## config.mk

```make
export PLATFORM = ihp-sg13g2
export DESIGN_NAME = fwd_scoreboard
export DESIGN_NICKNAME = d
export VERILOG_FILES = /design/src/rtl/fwd_scoreboard.sv
export SDC_FILE = /design/constraint.sdc
export NUM_CORES = 1
export LEC_CHECK = 0
export ABC_AREA = 1
export BUFFER_PORTS_ARGS = -buffer_cell sg13g2_buf_2
export CELL_PAD_IN_SITES_DETAIL_PLACEMENT = 1
export CELL_PAD_IN_SITES_GLOBAL_PLACEMENT = 1
export CORE_MARGIN = 22
export CORE_UTILIZATION = 44
export CTS_BUF_LIST = sg13g2_buf_4 sg13g2_buf_8
export DETAILED_ROUTE_END_ITERATION = 12
export PLACE_DENSITY_LB_ADDON = 0.1
export SYNTH_ARGS = -nofsm -noshare
export SYNTH_HDL_FRONTEND = slang
export SYNTH_SLANG_ARGS = --single-unit
```

## constraint.sdc

```tcl
create_clock -name clk -period 2.28 [get_ports clk]
set_input_delay 0.456 -clock clk [delete_from_list [all_inputs] [get_ports clk]]
set_output_delay 0.456 -clock clk [all_outputs]
set_load 0.005 [all_outputs]
```

## src/rtl/fwd_scoreboard.sv

```systemverilog
// Scoreboard forwarding/hazard unit: per-register countdown of in-flight writes,
// producing a combinational stall request and registered per-operand bypass selects.
module fwd_scoreboard #(
   parameter int unsigned REG_AW  = 5,
   parameter int unsigned NUM_SRC = 3,
   parameter int unsigned MAX_LAT = 6,
   parameter int unsigned CNT_W   = 3,
   parameter int unsigned PERF_W  = 16
) (
   input  logic                        clk,
   input  logic                        reset,
   input  logic                        iss_valid,
   input  logic                        iss_wr,
   input  logic [REG_AW-1:0]           iss_dst,
   input  logic [CNT_W-1:0]            iss_lat,
   input  logic [NUM_SRC-1:0]          src_used,
   input  logic [NUM_SRC*REG_AW-1:0]   src_addr,
   output logic                        stall_out,
   output logic [NUM_SRC*2-1:0]        fwd_sel,
   output logic                        busy,
   output logic [PERF_W-1:0]           stall_cnt
);

   localparam int unsigned NREG = 1 << REG_AW;

   localparam logic [1:0] SEL_RF   = 2'b00;
   localparam logic [1:0] SEL_TAP1 = 2'b01;
   localparam logic [1:0] SEL_TAP2 = 2'b10;

   logic [CNT_W-1:0]     cnt_q [1:NREG-1];
   logic [CNT_W-1:0]     cnt_d [1:NREG-1];
   logic [NUM_SRC*2-1:0] fwd_sel_q, fwd_sel_d;
   logic                 busy_q, busy_d;
   logic [PERF_W-1:0]    stall_cnt_q, stall_cnt_d;

   logic [CNT_W-1:0]     lat_eff;
   logic [CNT_W-1:0]     lat_p1;
   logic [CNT_W-1:0]     dst_cnt;
   logic                 waw_hzd;
   logic                 raw_hzd;
   logic                 issue_en;
   logic [NUM_SRC*2-1:0] sel_c;
   logic [REG_AW-1:0]    q_addr;
   logic [CNT_W-1:0]     q_cnt;

   // Register 0 has no table entry and always reads as idle.
   function automatic logic [CNT_W-1:0] rd_cnt(input logic [REG_AW-1:0] a);
      logic [CNT_W-1:0] v;
      v = '0;
      if (a != '0) v = cnt_q[a];
      return v;
   endfunction

   // Issue qualification, latency clamp and WAW check.
   always_comb begin
      lat_eff = iss_lat;
      if ((iss_lat == '0) || (iss_lat > CNT_W'(MAX_LAT))) lat_eff = CNT_W'(MAX_LAT);
      lat_p1  = lat_eff + CNT_W'(1);
      dst_cnt = rd_cnt(iss_dst);
      waw_hzd = iss_valid & iss_wr & (iss_dst != '0) & (dst_cnt > lat_p1);
   end

   // Per-port classification against pre-update table state.
   always_comb begin
      sel_c   = '0;
      raw_hzd = 1'b0;
      q_addr  = '0;
      q_cnt   = '0;
      for (int unsigned k = 0; k < NUM_SRC; k++) begin
         q_addr = src_addr[k*REG_AW +: REG_AW];
         q_cnt  = rd_cnt(q_addr);
         if (src_used[k] && (q_addr != '0)) begin
            if (q_cnt == CNT_W'(1))      sel_c[k*2 +: 2] = SEL_TAP2;
            else if (q_cnt == CNT_W'(2)) sel_c[k*2 +: 2] = SEL_TAP1;
            else if (q_cnt != '0)        raw_hzd = 1'b1;
         end
      end
   end

   assign stall_out = raw_hzd | waw_hzd;
   assign issue_en  = iss_valid & iss_wr & ~stall_out & (iss_dst != '0);

   // Countdown with issue override, plus output next-state.
   always_comb begin
      busy_d = 1'b0;
      for (int unsigned r = 1; r < NREG; r++) begin
         cnt_d[r] = (cnt_q[r] != '0) ? cnt_q[r] - CNT_W'(1) : '0;
         if (issue_en && (iss_dst == REG_AW'(r))) cnt_d[r] = lat_p1;
         busy_d = busy_d | (cnt_d[r] != '0);
      end
      fwd_sel_d   = stall_out ? '0 : sel_c;
      stall_cnt_d = stall_cnt_q;
      if (stall_out && (stall_cnt_q != '1)) stall_cnt_d = stall_cnt_q + PERF_W'(1);
   end

   always_ff @(posedge clk or negedge reset) begin
      if (!reset) begin
         for (int unsigned r = 1; r < NREG; r++) cnt_q[r] <= '0;
         fwd_sel_q   <= '0;
         busy_q      <= 1'b0;
         stall_cnt_q <= '0;
      end else begin
         for (int unsigned r = 1; r < NREG; r++) cnt_q[r] <= cnt_d[r];
         fwd_sel_q   <= fwd_sel_d;
         busy_q      <= busy_d;
         stall_cnt_q <= stall_cnt_d;
      end
   end

   assign fwd_sel   = fwd_sel_q;
   assign busy      = busy_q;
   assign stall_cnt = stall_cnt_q;

endmodule

```

After elaboration in Yosys (flattened, before gate mapping)
Index checks and enable logic that the tools add are counted.

storage, ports and cells
  word-level logic and storage cells = 359
  input port bits = 30
  flip-flop bits (word level) = 116

cells by class
  add/subtract/negate cells = 33
  multiplexer cells = 101
  reductions and logical operators = 106
  bitwise gates (word level) = 41
  eq/ne operators = 38
  order comparisons = 6

operators with widths
  operator                                           number
  2-to-1 mux 3 bit                                   75
  nonzero test 3 bit                                 65
  subtractor 3 x 1 -> 3 bit (second input constant)  31
  == test 5 bit (second input constant)              16
  binary-select mux 3 bit (select 5 bit)             4
  == test 5 x 4 -> 1 bit (second input constant)     8
  logical AND 1 bit                                  35
  OR 1 bit                                           31
  >= comparator 6 bit (second input constant)        4
  inverter 5 -> 6 bit                                4
  == test 5 x 3 -> 1 bit (second input constant)     4
  nonzero test 5 bit                                 4
  adder 16 x 1 -> 16 bit (second input constant)     1
  inequality test 16 bit (second input constant)     1
  2-to-1 mux 1 bit                                   15
  2-to-1 mux 2 bit                                   6
  == test 5 x 2 -> 1 bit (second input constant)     2
  == test 3 x 1 -> 1 bit (second input constant)     3
  == test 3 x 2 -> 1 bit (second input constant)     3
  2-to-1 mux 6 bit                                   1
  AND 1 bit                                          5
  == test 5 x 1 -> 1 bit (second input constant)     1
  adder 3 x 1 -> 3 bit (second input constant)       1
  greater-than comparator 3 bit                      1
  other kinds (4)                                    4

Longest topological paths before layout
Gate-level depths: netlist of the first run.

  word-level depth = 55
  depth in mapped cells = 31

Worst setup path after synthesis of the first run
OpenSTA, ideal clock, no wires.

  path kind = input to register
  start point = input iss_dst[0]
  end point = register busy_q (netlist: busy)
  path slack = -98 ps
  arrival = 2257 ps
  setup time = 121 ps
  stages = 30
  cell sequence = buf_16 -> inv_8 -> nor2_2 -> buf_8 -> buf_8 -> nand2_2 -> nand2_2 -> nor2_2 -> nor2_1 -> nor2_2 -> nand2_2 -> nand2_2 -> nand2_2 -> nand2_2 -> nand2_2 -> nor2b_2 -> nor2_2 -> nand2_2 -> nor3_2 -> buf_8 -> buf_16 -> nand2_2 -> o21ai_1 -> nand2_1 -> nor2_2 -> nand2_2 -> nor2_2 -> nand2_2 -> nor2_2 -> nand2_2

between the ends
  longest elaborated chain between the ends = 44
  elaborated cells between the ends (all ways) = 167
  those cells by class = 1 x order compare; 31 x eq/ne; 35 x mux; 37 x bitwise; 63 x reduce/logical

RTL lines
  element                                               RTL line  RTL
  start: declaration                                    14        input logic [REG_AW-1:0] iss_dst,
  inverter 5 -> 6 bit (not written as such)             50        if (a != '0) v = cnt_q[a];
  binary-select mux 3 bit (select 5 bit)                50
  2-to-1 mux 3 bit (not written as such) (2 in series)  50
  2-to-1 mux 3 bit                                      50
  greater-than comparator 3 bit                         60        waw_hzd = iss_valid & iss_wr & (iss_dst != '0) & (dst_cnt > lat_p1);
  AND 1 bit                                             60
  OR 1 bit                                              80        assign stall_out = raw_hzd | waw_hzd;
  inverter 1 bit                                        81        assign issue_en = iss_valid & iss_wr & ~stall_out & (iss_dst != '0);
  AND 1 bit (2 in series)                               81
  logical AND 1 bit                                     88        if (issue_en && (iss_dst == REG_AW'(r))) cnt_d[r] = lat_p1;
  2-to-1 mux 3 bit                                      88
  nonzero test 3 bit                                    89        busy_d = busy_d | (cnt_d[r] != '0);
  OR 1 bit (29 in series)                               89
  OR 1 bit (*)                                          89
  via busy_d                                            33        logic busy_q, busy_d;
  end signal: assignment                                105       busy_q <= busy_d;
  end: declaration                                      33

The timed path passes the listed nets; every way through them passes the cells marked *. The select of a mux whose other input is x is not followed.
A chain may end at the register's enable or synchronous reset.

==> results.py, run 1 <==
metrics = {
    "sta": {
        "report.final.slew_viol_count": 0,
        "final.setup.tns_ps": -16530,
        "finalWorstPathRequiredPeriod_ps": 3130,
        "timing.max_slew.rel_slack_pct": 87.0,
        "total_setup_violations_reported_at_the_end_of_the_flow": 94,
        "worst_slew_pin_slew_ps": 325,
        "number_of_max_fanout_violations_in_the_final_report": 1,
        "final_hold_vio_count": 0,
        "fin_crit_sh_pct": 137,
        "worst_clock_skew_ps": 11.8,
        "achievable-frequency_mhz": 319,
        "rsz0062_at_grt": "true",
        "finalWorstSetupSlack_ps": -854,
    },
    "outcome": {
        "outcome": "complete, but fails checks",
        "violated_checks": "max-fanout violations, negative setup slack",
    },
    "drt": {
        "drcViolationCount": 0,
        "detail_route.first_pass.iterations": 5,
        "route.vias.total": 15400,
        "drt-total-wl_um": 84100,
        "ant_nets": 0,
        "detailedRoute.firstIterationViolations": 1621,
        "drt-wirelength-per-cell_um": 35.7,
        "route.detailed.vias_per_inst": 6.53,
    },
    "power": {
        "ir_worst_vdd_mv": 6.60,
        "power.density_nw_per_um2": 323,
        "power.internal_uw": 6020,
        "total_leakage_power_uw": 0.937,
        "switching_power_uw": 2860,
        "power_frac_seq_pct": 38.2,
        "pwr-share-clk_pct": 27.6,
        "comb_power_share_pct": 34.3,
        "switching_share_pct": 32.2,
    },
    "yosys": {
        "post-synth-top-area-fraction_pct": 29.1,
        "synth-warning-count": 1,
        "yosys.area.top_type": "sg13g2_dfrbpq_1",
        "synth-seq-cells": 116,
        "post_synth_num_cell_types": 32,
        "synth_area_per_cell_um2": 11.5,
        "syn_inst": 1698,
        "synth.net_count": 1728,
        "post_synth_main_area_contributors": "sg13g2_dfrbpq_1 29%, sg13g2_nand2_1 16%, sg13g2_nand3_1 9.0%, sg13g2_a21oi_1 6.9%, sg13g2_nor2_1 6.4%",
        "synthesis.area_um2": 19600,
        "top_flip_flop_cell_by_instance_count_after_synthesis": "sg13g2_dfrbpq_1",
        "most_common_cell_in_the_synthesized_netlist": "sg13g2_nand2_1",
        "most_numerous_cell_types_in_the_synthesized_netlist": "439 x sg13g2_nand2_1, 194 x sg13g2_nand3_1, 173 x sg13g2_nor2_1, 158 x sg13g2_inv_1, 149 x sg13g2_a21oi_1",
        "yosysSeqAreaShare_pct": 29.1,
    },
    "clock_network": {
        "cts_root_buf": "sg13g2_buf_8",
        "cts-buffers-inserted": 49,
        "insertion_delay_ps": 310,
        "cts_tree": "done",
        "clock_tree.buffer_depth": 3,
        "clkSlewWorstSetupHoldPaths_ps": 30,
        "number_of_hold_buffers_added_after_cts": 0,
        "htree_num_levels": 5,
        "clock_sinks": 116,
    },
    "global_routing": {
        "globalRoute.totalOverflow": 0,
        "grt_first_pass_wirelength_um": 113000,
        "first_global_vias": 14500,
        "antenna_violations_before_repair": 0,
        "grt_use_total_pct": 15.8,
        "grt_max_degree": 17,
    },
    "run": {
        "count_of_max_cap_constraint_violations": 0,
    },
    "die": {
        "fp-row-count": 55,
        "nWellTaps": 0,
        "start_util_pct": 44.7,
        "dieHeight_um": 255,
        "design.core.area_um2": 43800,
        "chipWidth_um": 255,
        "die_area_um2": 64900,
        "top_level_ports": 54,
    },
    "placed_design": {
        "placement.setup.worst_slack_ps": -1150,
        "detailed_place_hpwl_um": 60600,
        "place.port_buffers": 53,
        "place.gp.congestion": 0.555,
    },
    "worst_setup_path": {
        "worstPathArrival_ps": 3320,
        "peak_per_stage_delay_on_the_critical_path_ps": 260,
        "critical-path-slowest-cell": "sg13g2_nor2_1",
        "critical_path_required_ps": 2470,
        "timing.critical_path.depth": 31,
        "crit_type": "input port to flop",
        "path_max_fanout": 6,
        "reg2reg_slack_ps": -710,
        "worst_setup_path_start_kind": "input port",
        "regToRegEndpoint": "busy",
        "setup.worst_path.end": "busy",
        "timing.rr.start": "cnt_q[28]",
        "startpoint": "iss_dst[1]",
        "critical_path_endpoint_category": "flop",
        "reg2regPathDepth": 26,
        "buffers_inverters_on_critical_path": 6,
        "critical_path.top_delay_family": "simple AND/OR/NAND/NOR gates",
    },
    "min_path": {
        "hp-class": "flop to flop",
        "worstHoldPathCells": 1,
    },
    "layout": {
        "antenna_cells": 0,
        "filler_cell_count": 3328,
        "drive_above_1_share_pct": 27.3,
        "flow.area_growth_from_synthesis_pct": 40.5,
        "multi_input_area_um2": 11700,
        "area.sequential_um2": 5680,
        "nNetsFinal": 2375,
    },
}
cell type report:
cell class                 instances  share of cell area, %
clock buffer                      49                   4.21
clock inverter                    12                  0.238
inverter                         176                   4.35
multi-input combinational       1295                   42.6
sequential                       116                   20.7
timing repair buffer             707                   27.9
stage by stage:
stage          instance area (um2)  util (%)  total power (uW)  instances  hold slack (ps)
6_report                     27500      62.7              8880       2355              289
5_1_grt                      27500      62.7              9190       2355              295
4_1_cts                      26600      60.7              8600       2351              293
3_5_place_dp                 23700      54.1              5920       2217              284
3_3_place_gp                 23700      54.1              5840       2217              281
2_1_floorplan                19600         -              4640       1698              274
repair_timing:
item,CTS,global route
resized for setup,191,170
endpoints found under the hold margin,0,0
pin swaps,76,55
setup endpoints to repair,83,101
setup buffers,83,50
cells by family (layout without fill, tap and decap cells):
family | after synthesis | after routing | share of synthesized area (%)
xor gates and xnor gates | 35 | 35 | 2.60
and+or+nand+nor | 970 | 970 | 40.6
AOI/OAI and AO/OA | 290 | 290 | 13.6
buffers and inverters | 287 | 944 | 14.2
DFF | 116 | 116 | 29.1
worst min-delay path by stage:
stage | start | endpoint | slack [ps]
floorplan | stall_cnt[9] | stall_cnt[9] | 270
global placement | stall_cnt[9] | stall_cnt[9] | 280
detailed placement | stall_cnt[9] | stall_cnt[9] | 280
CTS | stall_cnt[9] | stall_cnt[9] | 290
global route | stall_cnt[9] | stall_cnt[9] | 300
finish | stall_cnt[6] | stall_cnt[6] | 290
sequential cells by signal, indices dropped and copies added (netlist names):
name	cells
cnt_q	93
stall_cnt	16
fwd_sel	6
busy	1
power groups by stage:
stage                     Sequential (uW)  Combinational (uW)  Clock [uW]
after detailed placement             3390                2530           0
after global routing                 3410                3230        2540
after floorplan                      3360                1290           0
final                                3390                3040        2450
after global placement               3380                2450           0
after CTS                            3370                2810        2420
cell usage in the layout, fill, tap and decap left out, types with 10 or more instances in the layout:
| master | count |
|---|---|
| sg13g2_dfrbpq_1 | 115 |
| sg13g2_a21oi_2 | 10 |
| sg13g2_nand2b_1 | 12 |
| sg13g2_buf_16 | 17 |
| sg13g2_nand2_2 | 145 |
| sg13g2_nor2_2 | 95 |
| sg13g2_inv_2 | 21 |
| sg13g2_o21ai_1 | 132 |
| sg13g2_xnor2_1 | 34 |
| sg13g2_a21oi_1 | 140 |
| sg13g2_inv_4 | 10 |
| sg13g2_nor2_1 | 115 |
| sg13g2_nor3_1 | 16 |
| sg13g2_inv_1 | 147 |
| sg13g2_buf_1 | 418 |
| sg13g2_buf_2 | 155 |
| sg13g2_buf_4 | 33 |
| sg13g2_buf_8 | 133 |
| sg13g2_nand3_1 | 194 |
| sg13g2_nor2b_1 | 11 |
| sg13g2_nand2_1 | 352 |
per-layer routing:
metal | vias to the layer above | wire (um) | track usage (%)
Metal1 | 6828 | - | -
Metal2 | 7293 | 37900 | 38.2
Metal3 | 1198 | 35200 | 24.9
Metal4 | 56 | 10100 | 1.37
Metal5 | - | 962 | 0.176
Power figures use the tool's default switching activity.
==> run 2, diff against run 1 <==
ABC_AREA = not set   (was 1)
CORE_UTILIZATION = 47   (was 44)
==> run 2 against run 1 <==
Compared with the run above: combinational power shrank 64%; largest cell class unchanged; worst setup slack gained 330 ps; largest power group unchanged; worst hold slack gained 3.3 ps; count of clock-buffer cells in the layout is the same; the run still ends with max-fanout violations, negative setup slack unresolved.
==> results.py, run 2 <==
metrics = {
    "outcome": {
        "outcome": "complete, but fails checks",
        "violated_checks": "max-fanout violations, negative setup slack",
    },
    "clock_network": {
        "htree_num_levels": 5,
        "insertion_delay_ps": 320,
        "cts_tree": "done",
        "clkSlewWorstSetupHoldPaths_ps": 30,
        "number_of_hold_buffers_added_after_cts": 0,
        "cts_root_buf": "sg13g2_buf_8",
        "cts-buffers-inserted": 49,
        "clock_tree.buffer_depth": 3,
        "clock_sinks": 116,
    },
    "yosys": {
        "synthesis.area_um2": 19300,
        "top_flip_flop_cell_by_instance_count_after_synthesis": "sg13g2_dfrbpq_1",
        "yosysSeqAreaShare_pct": 29.5,
        "post_synth_num_cell_types": 36,
        "yosys.area.top_type": "sg13g2_dfrbpq_1",
        "most_numerous_cell_types_in_the_synthesized_netlist": "118 x sg13g2_o21ai_1, 117 x sg13g2_buf_1, 116 x sg13g2_dfrbpq_1, 107 x sg13g2_nand2_1, 101 x sg13g2_nor2_1",
        "most_common_cell_in_the_synthesized_netlist": "sg13g2_o21ai_1",
        "synth-warning-count": 1,
        "post-synth-top-area-fraction_pct": 29.5,
        "post_synth_main_area_contributors": "sg13g2_dfrbpq_1 29%, sg13g2_mux4_1 16%, sg13g2_mux2_1 6.0%, sg13g2_o21ai_1 5.5%, sg13g2_buf_1 4.4%",
        "synth_area_per_cell_um2": 15.6,
        "synth.net_count": 1267,
        "synth-seq-cells": 116,
        "syn_inst": 1237,
    },
    "power": {
        "power_frac_seq_pct": 45.5,
        "total_leakage_power_uw": 0.924,
        "power.density_nw_per_um2": 251,
        "comb_power_share_pct": 16.6,
        "switching_share_pct": 21.9,
        "pwr-share-clk_pct": 37.9,
        "switching_power_uw": 1420,
        "power.internal_uw": 5040,
        "ir_worst_vdd_mv": 6.37,
    },
    "drt": {
        "drt-total-wl_um": 70600,
        "ant_nets": 0,
        "drcViolationCount": 0,
        "route.detailed.vias_per_inst": 7.04,
        "drt-wirelength-per-cell_um": 39.7,
        "detailedRoute.firstIterationViolations": 1195,
        "route.vias.total": 12500,
        "detail_route.first_pass.iterations": 4,
    },
    "min_path": {
        "startpoint_of_the_worst_hold_path": "stall_cnt[9]",
        "hp-class": "flop to flop",
        "worstHoldPathCells": 1,
        "hold_end": "stall_cnt[9]",
    },
    "layout": {
        "largest_reg_flops": 93,
        "antenna_cells": 0,
        "final_common_cell": "sg13g2_buf_1",
        "postLayoutCoreUtil_pct": 63.6,
        "top_reg_by_flops": "cnt_q",
        "nNetsFinal": 1797,
        "flow.area_growth_from_synthesis_pct": 33.5,
        "layout.cell_area.non_filler_um2": 25800,
        "drive_above_1_share_pct": 21.0,
        "mostFrequentLayoutCells": "450 x sg13g2_buf_1, 119 x sg13g2_buf_2, 118 x sg13g2_o21ai_1",
        "post_layout_nonfiller_instances": 1777,
    },
    "worst_setup_path": {
        "timing.rr.start": "cnt_q[88]",
        "path_max_fanout": 8,
        "critical_path_required_ps": 2470,
        "peak_per_stage_delay_on_the_critical_path_ps": 260,
        "critical-path-slowest-cell": "sg13g2_a221oi_1",
        "worst_setup_path_start_kind": "input port",
        "critical_path_endpoint_category": "flop",
        "reg2reg_slack_ps": -500,
        "crit_type": "input port to flop",
        "reg2regPathDepth": 17,
        "worstPathArrival_ps": 2990,
        "regToRegEndpoint": "busy",
        "crit_path_cell_chain": "buf_16, buf_2, nor2b_1, a221oi_1, a21oi_2, a22oi_1, o21ai_1, a22oi_1, o21ai_1, buf_8, buf_16, buf_8, o21ai_1, buf_2, nand4_1, nor4_1, buf_2, nand4_1, or4_1",
    },
    "sta": {
        "achievable-frequency_mhz": 357,
        "number_of_max_fanout_violations_in_the_final_report": 1,
        "final.setup.tns_ps": -7620,
        "rsz0062_at_grt": "true",
        "report.final.slew_viol_count": 0,
        "total_setup_violations_reported_at_the_end_of_the_flow": 39,
        "timing.max_slew.rel_slack_pct": 85.7,
        "worst_clock_skew_ps": 17.7,
        "worst_slew_pin_slew_ps": 359,
        "fin_crit_sh_pct": 123,
        "final_hold_vio_count": 0,
        "finalWorstPathRequiredPeriod_ps": 2800,
        "holdWs_ps": 292,
        "finalWorstSetupSlack_ps": -525,
    },
    "die": {
        "top_level_ports": 54,
        "fp-row-count": 53,
        "design.core.area_um2": 40500,
        "chipWidth_um": 247,
        "nWellTaps": 0,
        "die_area_um2": 60800,
        "dieHeight_um": 247,
        "start_util_pct": 47.7,
    },
    "global_routing": {
        "first_global_vias": 12400,
        "antenna_violations_before_repair": 0,
        "grt_max_degree": 17,
        "grt_first_pass_wirelength_um": 101000,
        "grt_use_total_pct": 15.0,
        "globalRoute.totalOverflow": 0,
    },
    "placed_design": {
        "place_inst": 1635,
        "place.port_buffers": 53,
        "detailed_place_hpwl_um": 53000,
        "place.gp.congestion": 0.560,
        "placement.cell_area_um2": 22700,
    },
    "run": {
        "count_of_max_cap_constraint_violations": 0,
    },
}
## run 2: power by group through the flow
| stage | sequential [uW] | clock (uW) | combinational [uW] |
|---|---|---|---|
| finish | 2940 | 2450 | 1080 |
| global placement | 2950 | 0 | 883 |
| global route | 2940 | 2560 | 1130 |
| floorplan | 2920 | 0 | 554 |
| CTS | 2930 | 2420 | 988 |
| detailed placement | 2950 | 0 | 900 |
## run 2: worst max-delay path by stage
stage	start	end	slack, ps	depth (start not counted)
after floorplan	iss_dst[0]	busy	-260	15
after global placement	iss_dst[0]	busy	-810	19
after detailed placement	src_addr[5]	busy	-1050	19
after CTS	src_addr[11]	busy	-340	17
after global routing	cnt_q[76]	busy	-660	17
final	src_addr[6]	busy	-520	19
## run 2: logic make-up after synthesis
family	Yosys count	share of synthesized area [%]
flip-flops	116	29.5
AND/OR/NAND/NOR	530	25.0
buffers and inverters	231	11.7
multiplexers	148	22.5
AO/OA/AOI/OAI	197	10.2
XOR/XNOR	15	1.13
## run 2: layout make-up
type | instances | area, um2
inverters | 47 | 261
flip-flops and latches | 116 | 5760
clock inverters | 12 | 65.3
clock buffers | 49 | 1160
fillers | 2697 | 14700
multi-input cells | 890 | 11700
repair buffers | 663 | 6840
## run 2: repair_timing
item / in CTS / in global routing
pin swaps: 50 / 41
endpoints found under the hold margin: 0 / 0
endpoints found under the setup margin: 94 / 81
setup buffers: 97 / 33
cloned: 0 / 0
gates resized for setup: 113 / 91
## run 2: through the flow
| stage | worst slack (ps) | power, uW |
|---|---|---|
| after detailed placement | -1050 | 3850 |
| after floorplan | -257 | 3470 |
| after global placement | -814 | 3830 |
| after CTS | -335 | 6330 |
| final | -525 | 6460 |
| after global routing | -662 | 6630 |
## run 2: critical path: cells and delay by family
family / cells / cell delay [ps]
AO/OA/AOI/OAI: 7 / 1050
buffers and inverters: 7 / 690
AND/OR/NAND/NOR: 5 / 780
## run 2: layer usage
metal | part of all wire [%] | routed length [um] | up-vias | global-route usage, %
Metal1 | - | - | 5628 | -
Metal5 | 0.12 | 82 | - | 0
Metal4 | 9.5 | 6740 | 17 | 2.11
Metal2 | 48 | 34200 | 6097 | 37.4
Metal3 | 42 | 29500 | 761 | 22.3
==> run 3, diff against run 2 <==
RECOVER_POWER = 50   (was not set)
==> run 3 against run 2 <==
Compared with the run above: the run still ends with max-fanout violations, negative setup slack unresolved; die area unchanged; design area about the same; count of clock-buffer cells in the layout unchanged; wire length about the same; critical endpoint unchanged; critical path depth down 1; worst setup slack better by 35 ps.
==> results.py, run 3 (synthesis results as in run 2) <==
metrics = {
    "drt": {
        "drcViolationCount": 0,
        "detail_route.first_pass.iterations": 5,
        "ant_nets": 0,
        "route.detailed.vias_per_inst": 7.00,
        "detailedRoute.firstIterationViolations": 1131,
        "route.vias.total": 12400,
        "drt-wirelength-per-cell_um": 39.7,
        "route.layer.metal2.wl_um": 34300,
        "route.top_layer_used": "Metal5",
        "metal4RoutedLength_um": 6660,
        "drt-total-wl_um": 70600,
        "metal3_length_um": 29500,
    },
    "worst_setup_path": {
        "timing.rr.start": "cnt_q[88]",
        "reg2regPathDepth": 16,
        "peak_per_stage_delay_on_the_critical_path_ps": 250,
        "setup.worst_path.end": "busy",
        "critical_path_endpoint_category": "flop",
        "startpoint": "src_addr[6]",
        "critical_path_required_ps": 2470,
        "crit_type": "input port to flop",
        "reg2reg_slack_ps": -460,
        "path_max_fanout": 7,
        "worst_setup_path_start_kind": "input port",
        "critical-path-slowest-cell": "sg13g2_a221oi_1",
        "regToRegEndpoint": "busy",
        "crit_path_cell_chain": "buf_16, buf_2, nor2b_1, a221oi_1, a21oi_2, a22oi_1, o21ai_1, a22oi_1, o21ai_1, buf_8, buf_1, buf_4, nor4_2, mux2_1, nor4_1, nand4_1, buf_2, or4_1",
        "worstPathArrival_ps": 2960,
    },
    "clock_network": {
        "clkSlewWorstSetupHoldPaths_ps": 30,
        "cts-buffers-inserted": 49,
        "clock_tree.buffer_depth": 3,
        "htree_num_levels": 5,
        "insertion_delay_ps": 320,
        "clock_sinks": 116,
        "cts_root_buf": "sg13g2_buf_8",
        "cts_tree": "done",
    },
    "placed_design": {
        "detailed_place_hpwl_um": 53000,
        "place.port_buffers": 53,
        "placement.cell_area_um2": 22700,
        "place.gp.congestion": 0.560,
        "placement.setup.worst_slack_ps": -1050,
    },
    "die": {
        "design.core.area_um2": 40500,
        "chipWidth_um": 247,
        "fp-row-count": 53,
        "die_area_um2": 60800,
        "nWellTaps": 0,
        "dieHeight_um": 247,
        "top_level_ports": 54,
        "start_util_pct": 47.7,
    },
    "global_routing": {
        "grt_max_degree": 17,
        "antenna_violations_before_repair": 0,
        "grt_first_pass_wirelength_um": 101000,
        "first_global_vias": 12400,
        "grt_use_total_pct": 15.0,
        "globalRoute.totalOverflow": 0,
    },
    "power": {
        "total_leakage_power_uw": 0.924,
        "ir_worst_vdd_mv": 6.37,
        "finalPower_uw": 6450,
        "power.density_nw_per_um2": 251,
    },
    "sta": {
        "final_hold_vio_count": 0,
        "final.setup.tns_ps": -7230,
        "rsz0062_at_grt": "true",
        "total_setup_violations_reported_at_the_end_of_the_flow": 37,
        "report.final.slew_viol_count": 0,
        "achievable-frequency_mhz": 361,
        "number_of_max_fanout_violations_in_the_final_report": 1,
        "finalWorstPathRequiredPeriod_ps": 2770,
        "worst_clock_skew_ps": 17.5,
        "worst_slew_pin_slew_ps": 376,
        "finalWorstSetupSlack_ps": -490,
        "fin_crit_sh_pct": 121,
        "timing.max_slew.rel_slack_pct": 85.0,
    },
    "layout": {
        "mostFrequentLayoutCells": "455 x sg13g2_buf_1, 118 x sg13g2_o21ai_1, 115 x sg13g2_buf_2",
        "filler_cell_count": 2700,
        "largest_reg_flops": 93,
        "flow.area_growth_from_synthesis_pct": 33.4,
        "final_common_cell": "sg13g2_buf_1",
        "nNetsFinal": 1797,
        "layout.cell_area.non_filler_um2": 25700,
        "drive_above_1_share_pct": 20.8,
        "antenna_cells": 0,
        "postLayoutCoreUtil_pct": 63.6,
        "top_reg_by_flops": "cnt_q",
    },
    "outcome": {
        "outcome": "complete, but fails checks",
        "violated_checks": "max-fanout violations, negative setup slack",
    },
    "min_path": {
        "hp-class": "flop to flop",
    },
    "run": {
        "count_of_max_cap_constraint_violations": 0,
    },
}
-- run 3: cell count changes in the layout (fill, tap and decap cells not counted) --
cell and delta:
sg13g2_buf_8 -1, sg13g2_buf_1 +5, sg13g2_buf_2 -4
-- run 3: layout make-up --
class	instances	area [um2]	share of cell area, %
timing repair buffer	663	6820	26.5
clock buffer	49	1160	4.49
sequential	116	5760	22.4
clock inverter	12	65.3	0.254
multi-input combinational	890	11700	45.4
inverter	47	261	1.01
-- run 3: power by group --
group          total, uW  internal [uW]  switching (uW)
clock network       2450           1590             859
registers           2940           2870            70.8
logic               1070            586             485
-- run 3: metal layers --
metal   up-vias  global-route usage, %
Metal1     5625                      -
Metal4       17                   2.11
Metal2     6061                   37.4
Metal3      743                   22.3
Metal5        -                      0
-- run 3: metrics by stage --
step,hold slack (ps),std cells
after floorplan,267,1237
after global placement,270,1634
after detailed placement,277,1635
after CTS,285,1784
after global routing,309,1777
final,292,1777
-- run 3: worst max-delay path: cells and delay by family --
family                 cells  cell delay [ps]
AO/OA/AOI/OAI              6              880
buffers and inverters      6              580
multiplexers               1              220
AND/OR/NAND/NOR            5              800
-- run 3: worst min-delay path by stage --
| stage | depth (start not counted) | end | startpoint |
|---|---|---|---|
| final | 1 | stall_cnt[9] | stall_cnt[9] |
| after global routing | 1 | stall_cnt[9] | stall_cnt[9] |
| after CTS | 1 | stall_cnt[9] | stall_cnt[9] |
| after detailed placement | 1 | stall_cnt[9] | stall_cnt[9] |
| after global placement | 1 | stall_cnt[9] | stall_cnt[9] |
| after floorplan | 1 | stall_cnt[9] | stall_cnt[9] |
-- run 3: repair_timing --
item	CTS	global route
hold buffers	0	0
setup buffers	97	33
resized for setup	113	91
pin swaps	50	41
endpoints found under the setup margin	94	81
cloned	0	0
